File: src/rtl/ctrl_shift_pipe_if.sv
// Bundle of control/status signals for ctrl_shift_pipe.
// master drives stall/flush/entry inputs and observes the taps; slave is the pipe.
interface ctrl_shift_pipe_if #(
    parameter int WIDTH = 1,
    parameter int DEPTH = 4
);
    // No backpressure: an entry with in_valid=1 is captured on any edge where
    // stall=0 and flush does not squash stage 0; otherwise it is dropped.
    logic                     stall;
    logic                     flush;
    logic                     in_valid;
    logic [WIDTH-1:0]         in_data;
    logic [DEPTH*WIDTH-1:0]   tap_data;
    logic [DEPTH-1:0]         tap_valid;
    logic [WIDTH-1:0]         tail_data;
    logic                     tail_valid;
    logic                     busy;
    logic [15:0]              stall_cnt;
    logic [15:0]              flush_cnt;

    modport master (
        output stall, flush, in_valid, in_data,
        input  tap_data, tap_valid, tail_data, tail_valid, busy, stall_cnt, flush_cnt
    );

    modport slave (
        input  stall, flush, in_valid, in_data,
        output tap_data, tap_valid, tail_data, tail_valid, busy, stall_cnt, flush_cnt
    );
endinterface

File: src/rtl/ctrl_shift_pipe.sv
// Control shift pipeline with stall hold and partial flush of the youngest stages.
// Optional statistics counters are enabled by defining CTRL_SHIFT_PIPE_STATS_EN.
module ctrl_shift_pipe #(
    parameter int WIDTH      = 1,
    parameter int DEPTH      = 4,
    parameter int KILL_DEPTH = 2
) (
    input  logic              clk,
    input  logic              rst,
    ctrl_shift_pipe_if.slave  bus
);

    logic [DEPTH-1:0] vld_q;
    logic [DEPTH-1:0] vld_d;
    logic [WIDTH-1:0] dat_q [DEPTH];
    logic [WIDTH-1:0] dat_d [DEPTH];

    always_comb begin
        vld_d = vld_q;
        for (int i = 0; i < DEPTH; i++) begin
            dat_d[i] = dat_q[i];
        end

        // Stage 0: squash beats stall beats load; invalid entries carry payload 0.
        if (bus.flush && (KILL_DEPTH > 0)) begin
            vld_d[0] = 1'b0;
            dat_d[0] = '0;
        end else if (!bus.stall) begin
            vld_d[0] = bus.in_valid;
            dat_d[0] = bus.in_valid ? bus.in_data : '0;
        end

        for (int i = 1; i < DEPTH; i++) begin
            if (bus.flush && (i < KILL_DEPTH)) begin
                vld_d[i] = 1'b0;
                dat_d[i] = '0;
            end else if (!bus.stall) begin
                vld_d[i] = vld_q[i-1];
                dat_d[i] = dat_q[i-1];
            end
        end
    end

    always_ff @(posedge clk) begin
        if (rst) begin
            vld_q <= '0;
            for (int i = 0; i < DEPTH; i++) begin
                dat_q[i] <= '0;
            end
        end else begin
            vld_q <= vld_d;
            for (int i = 0; i < DEPTH; i++) begin
                dat_q[i] <= dat_d[i];
            end
        end
    end

    for (genvar g = 0; g < DEPTH; g++) begin : g_tap
        assign bus.tap_data[g*WIDTH +: WIDTH] = dat_q[g];
    end

    assign bus.tap_valid  = vld_q;
    assign bus.tail_data  = dat_q[DEPTH-1];
    assign bus.tail_valid = vld_q[DEPTH-1];
    assign bus.busy       = |vld_q;

`ifdef CTRL_SHIFT_PIPE_STATS_EN
    logic [15:0] stall_cnt_q;
    logic [15:0] flush_cnt_q;

    // Both counters saturate rather than wrap.
    always_ff @(posedge clk) begin
        if (rst) begin
            stall_cnt_q <= '0;
            flush_cnt_q <= '0;
        end else begin
            if (bus.stall && (stall_cnt_q != 16'hFFFF)) begin
                stall_cnt_q <= stall_cnt_q + 16'd1;
            end
            if (bus.flush && (flush_cnt_q != 16'hFFFF)) begin
                flush_cnt_q <= flush_cnt_q + 16'd1;
            end
        end
    end

    assign bus.stall_cnt = stall_cnt_q;
    assign bus.flush_cnt = flush_cnt_q;
`else
    assign bus.stall_cnt = 16'h0000;
    assign bus.flush_cnt = 16'h0000;
`endif

endmodule

File: src/flat_wrapper.sv
// flat-port wrapper written by rule: the top's interface ports become plain ports
module ctrl_shift_pipe_flat 
#(
    parameter int WIDTH      = 1,
    parameter int DEPTH      = 4,
    parameter int KILL_DEPTH = 2
)
  (clk, rst, bus_stall, bus_flush, bus_in_valid, bus_in_data, bus_tap_data, bus_tap_valid, bus_tail_data, bus_tail_valid, bus_busy, bus_stall_cnt, bus_flush_cnt);
  ctrl_shift_pipe_if #(.WIDTH(WIDTH), .DEPTH(DEPTH)) bus_i ();
  input  logic clk;
  input  logic rst;
  input wire logic [$bits(bus_i.stall)-1:0] bus_stall;
  input wire logic [$bits(bus_i.flush)-1:0] bus_flush;
  input wire logic [$bits(bus_i.in_valid)-1:0] bus_in_valid;
  input wire logic [$bits(bus_i.in_data)-1:0] bus_in_data;
  output wire logic [$bits(bus_i.tap_data)-1:0] bus_tap_data;
  output wire logic [$bits(bus_i.tap_valid)-1:0] bus_tap_valid;
  output wire logic [$bits(bus_i.tail_data)-1:0] bus_tail_data;
  output wire logic [$bits(bus_i.tail_valid)-1:0] bus_tail_valid;
  output wire logic [$bits(bus_i.busy)-1:0] bus_busy;
  output wire logic [$bits(bus_i.stall_cnt)-1:0] bus_stall_cnt;
  output wire logic [$bits(bus_i.flush_cnt)-1:0] bus_flush_cnt;
  assign bus_i.stall = bus_stall;
  assign bus_i.flush = bus_flush;
  assign bus_i.in_valid = bus_in_valid;
  assign bus_i.in_data = bus_in_data;
  assign bus_tap_data = bus_i.tap_data;
  assign bus_tap_valid = bus_i.tap_valid;
  assign bus_tail_data = bus_i.tail_data;
  assign bus_tail_valid = bus_i.tail_valid;
  assign bus_busy = bus_i.busy;
  assign bus_stall_cnt = bus_i.stall_cnt;
  assign bus_flush_cnt = bus_i.flush_cnt;
  ctrl_shift_pipe #(.WIDTH(WIDTH), .DEPTH(DEPTH), .KILL_DEPTH(KILL_DEPTH)) u_core (.clk(clk), .rst(rst), .bus(bus_i));
endmodule
File: config.mk
export PLATFORM = asap7
export DESIGN_NAME = ctrl_shift_pipe_flat
export DESIGN_NICKNAME = d
export VERILOG_FILES = /design/src/rtl/ctrl_shift_pipe_if.sv /design/src/rtl/ctrl_shift_pipe.sv /design/src/flat_wrapper.sv
export SDC_FILE = /design/constraint.sdc
export NUM_CORES = 1
export LEC_CHECK = 0
export ABC_AREA = 1
export BUFFER_PORTS_ARGS = -buffer_cell BUFx2_ASAP7_75t_R
export CAP_MARGIN = 20
export CORE_MARGIN = 1
export CORE_UTILIZATION = 38
export CORNER = WC
export CTS_BUF_LIST = BUFx8_ASAP7_75t_R
export CTS_CLUSTER_SIZE = 12
export DETAILED_ROUTE_END_ITERATION = 16
export PLACE_DENSITY = 0.78
export SYNTH_ARGS = -nofsm -noshare
export SYNTH_HDL_FRONTEND = slang
export SYNTH_SLANG_ARGS = --single-unit
File: constraint.sdc
# times in ps, capacitances in fF
create_clock -name clk -period 185 [get_ports clk]
set_clock_uncertainty 5 [all_clocks]
set_input_delay 9.25 -clock clk [delete_from_list [all_inputs] [get_ports clk]]
set_output_delay 9.25 -clock clk [all_outputs]
set_load 3 [all_outputs]
==> results.cfg <==
[worst_setup_path]
crit_type = reg2out
critPathSlowestCell = DFFHQNx1
end_kind = output pin
r2r_slack_ps = -41
worstPathMaxFanout = 3
worst_ep_required_time_ps = 171
critPathMaxStageDelay_ps = 86
crit_chain = NAND2x1 > OR3x1 > BUFx3
cp-start-kind = flip-flop
arrival_ps = 238

[timing]
fin_ws_ps = -67.7
min_period_ps = 253
fmax_mhz = 3960
rsz0062_at_grt = true
final_hold_viol_count = 0
drv_slew = 0
period_share = 1.37
maxSlewHeadroom = 0.686
worst_pin_slew_ps = 100
finalSetupViolCount = 18

[cells_and_area]
nNetsFinal = 122
syn_to_final_growth_pct = 46.1
n_antenna_cell = 0
drive_gt1_frac = 0.474
final_util = 0.570

[clock_network]
cts_made_buffers = 3
clk_pin_slew_ps = 15
cts_root_buf = BUFx8
cts_sinks = 8
insertion_delay_ps = 58
cts_tree = done
htreeDepth = 1
cts_max_path_buffers = 2

[synth]
synthTopCellsByArea = BUFx2 30%, DFFHQNx1 28%, AOI211x1 8.4%, NAND2x1 8.4%, INVx1 4.7%
netlist_area_um2 = 8.33
synthArstFlopShare = 0
syn_area_per_cell_um2 = 0.107
yosys.area.top_type = BUFx2
synth_top_cell_area_share = 0.298
ys_types = 15
yosysWarnings = 1
synth_cells = 78
synth_seq_cells = 8
synth-seq-area-share = 0.280
ys.flop_type = DFFHQNx1

[power]
p_leak_nw = 163
power.density_nw_per_um2 = 11500
vdd_drop_max_mv = 4.05
power_mw = 0.140

[drt]
first_pass_iters = 2
drtIter0Drc = 4
m3_length_um = 61
routedWlPerCell_um = 1.01
m4_length_um = 36
num_vias = 574
wl_m2_um = 38
vias_per_cell = 3.88
drc = 0
drt_wl_total_um = 150
final_antenna_net_count = 0

[min_path]
min_path_type = in2reg

[die]
dieArea_um2 = 44.6
io_pins = 49
die_y_um = 6.68
start_util = 0.391
core_area_um2 = 21.3
die_x_um = 6.68
num_rows = 17

[run]
drv_cap = 0

[placement]
dpl_worst_slack_ps = -23.2
dp_hpwl_um = 118
port_buffers = 16
routabilityCongestion = 0.482

[grt]
grt_overflow = 0
first_global_vias = 642
grt.total_usage = 0.0408
grt_pass1_wl_um = 232
grt_max_degree = 10

[run_status]
violations = negative setup slack
status = finished, violations left
[where the power goes]
part | total, mW | switching [mW] | internal, mW
Sequential | 0.0438 | 0.00116 | 0.0426
Combinational | 0.0384 | 0.0232 | 0.0151
Clock | 0.0575 | 0.0146 | 0.0428
[per-stage QoR]
step                      setup TNS (ps)  hold WS (ps)  instance area (um2)  instances
after CTS                           -559          14.4                 11.6        147
after floorplan                    -25.3          17.7                 9.74        109
after global placement             -38.9          37.6                 9.54        130
final                               -572          15.4                 12.2        148
after global routing                -689          17.2                 12.2        148
after detailed placement           -48.2          38.2                 9.54        130
[logic make-up after synthesis]
group                  count (synthesis)  share of synthesized area
AO/OA/AOI/OAI                          6                      0.112
buffers and inverters                 46                      0.412
flip-flops                             8                      0.280
other                                  1                    0.00525
AND/OR/NAND/NOR                       17                      0.191
[worst max-delay path: cells and delay by family (launching register included)]
family	cells	cell delay (ps)
buf+inv	1	33
flops	1	86
simple gates	2	60
[routing by layer]
| metal | track usage | share of wire | up-vias |
|---|---|---|---|
| M1 | - | - | 241 |
| M2 | 0.0565 | 0.25 | 255 |
| M3 | 0.0738 | 0.41 | 57 |
| M4 | 0.0447 | 0.24 | 21 |
| M5 | 0.0299 | 0.093 | 0 |
| M6 | 0 | 0 | 0 |
| M7 | 0 | 0 | - |
[cell usage in the layout (no fill, tap or decap)]
cell type / instances
BUFx6f: 7
AND2x2: 2
NAND3x1: 1
AND2x4: 2
INVx2: 3
DFFHQNx1: 8
BUFx2: 13
NAND2x1: 6
NOR2x1: 1
INVx8: 1
INVx3: 1
BUFx8: 3
NAND2x2: 2
AOI211x1: 4
AOI21x1: 2
OR3x1: 1
INVx1: 5
TIELOx1: 32
BUFx3: 18
AND3x2: 2
[layout make-up]
class,count,area [um2]
multi-input cells,23,2.76
inverters,10,0.612
well taps,34,0.991
clock buffers,3,0.525
flip-flops and latches,8,2.33
tie cells,32,1.40
fillers,137,9.16
repair buffers,38,3.54
[final timing paths]
check,startpoint,end,cells past startpoint
max,u_core.bus.tap_valid[3],bus_busy,3
min,bus_flush,u_core.bus.tap_valid[1],4
max reg2reg,u_core.bus.tap_valid[0],u_core.bus.tap_valid[1],4
min reg2reg,u_core.dat_q[0][3],u_core.dat_q[0][3],2
[cells in the mapped netlist (2+ instances only)]
master    number
NAND2x1        8
INVx1          9
AND2x2         4
DFFHQNx1       8
AOI211x1       4
AND3x2         2
AOI21x1        2
BUFx2         34
[flip-flops by register name, summed over array words and instances, names as in the netlist]
signal / cells
u_core.bus.tap_valid: 4
u_core.dat_q: 4
[timing repair]
action / in CTS / in global routing
gates resized for setup: 21 / 15
endpoints found under the setup margin: 12 / 18
hold buffers: 5 / 0
pin swaps: 4 / 5
setup buffers: 9 / 1
endpoints found under the hold margin: 8 / 0
(Power assumes the default switching activity.)
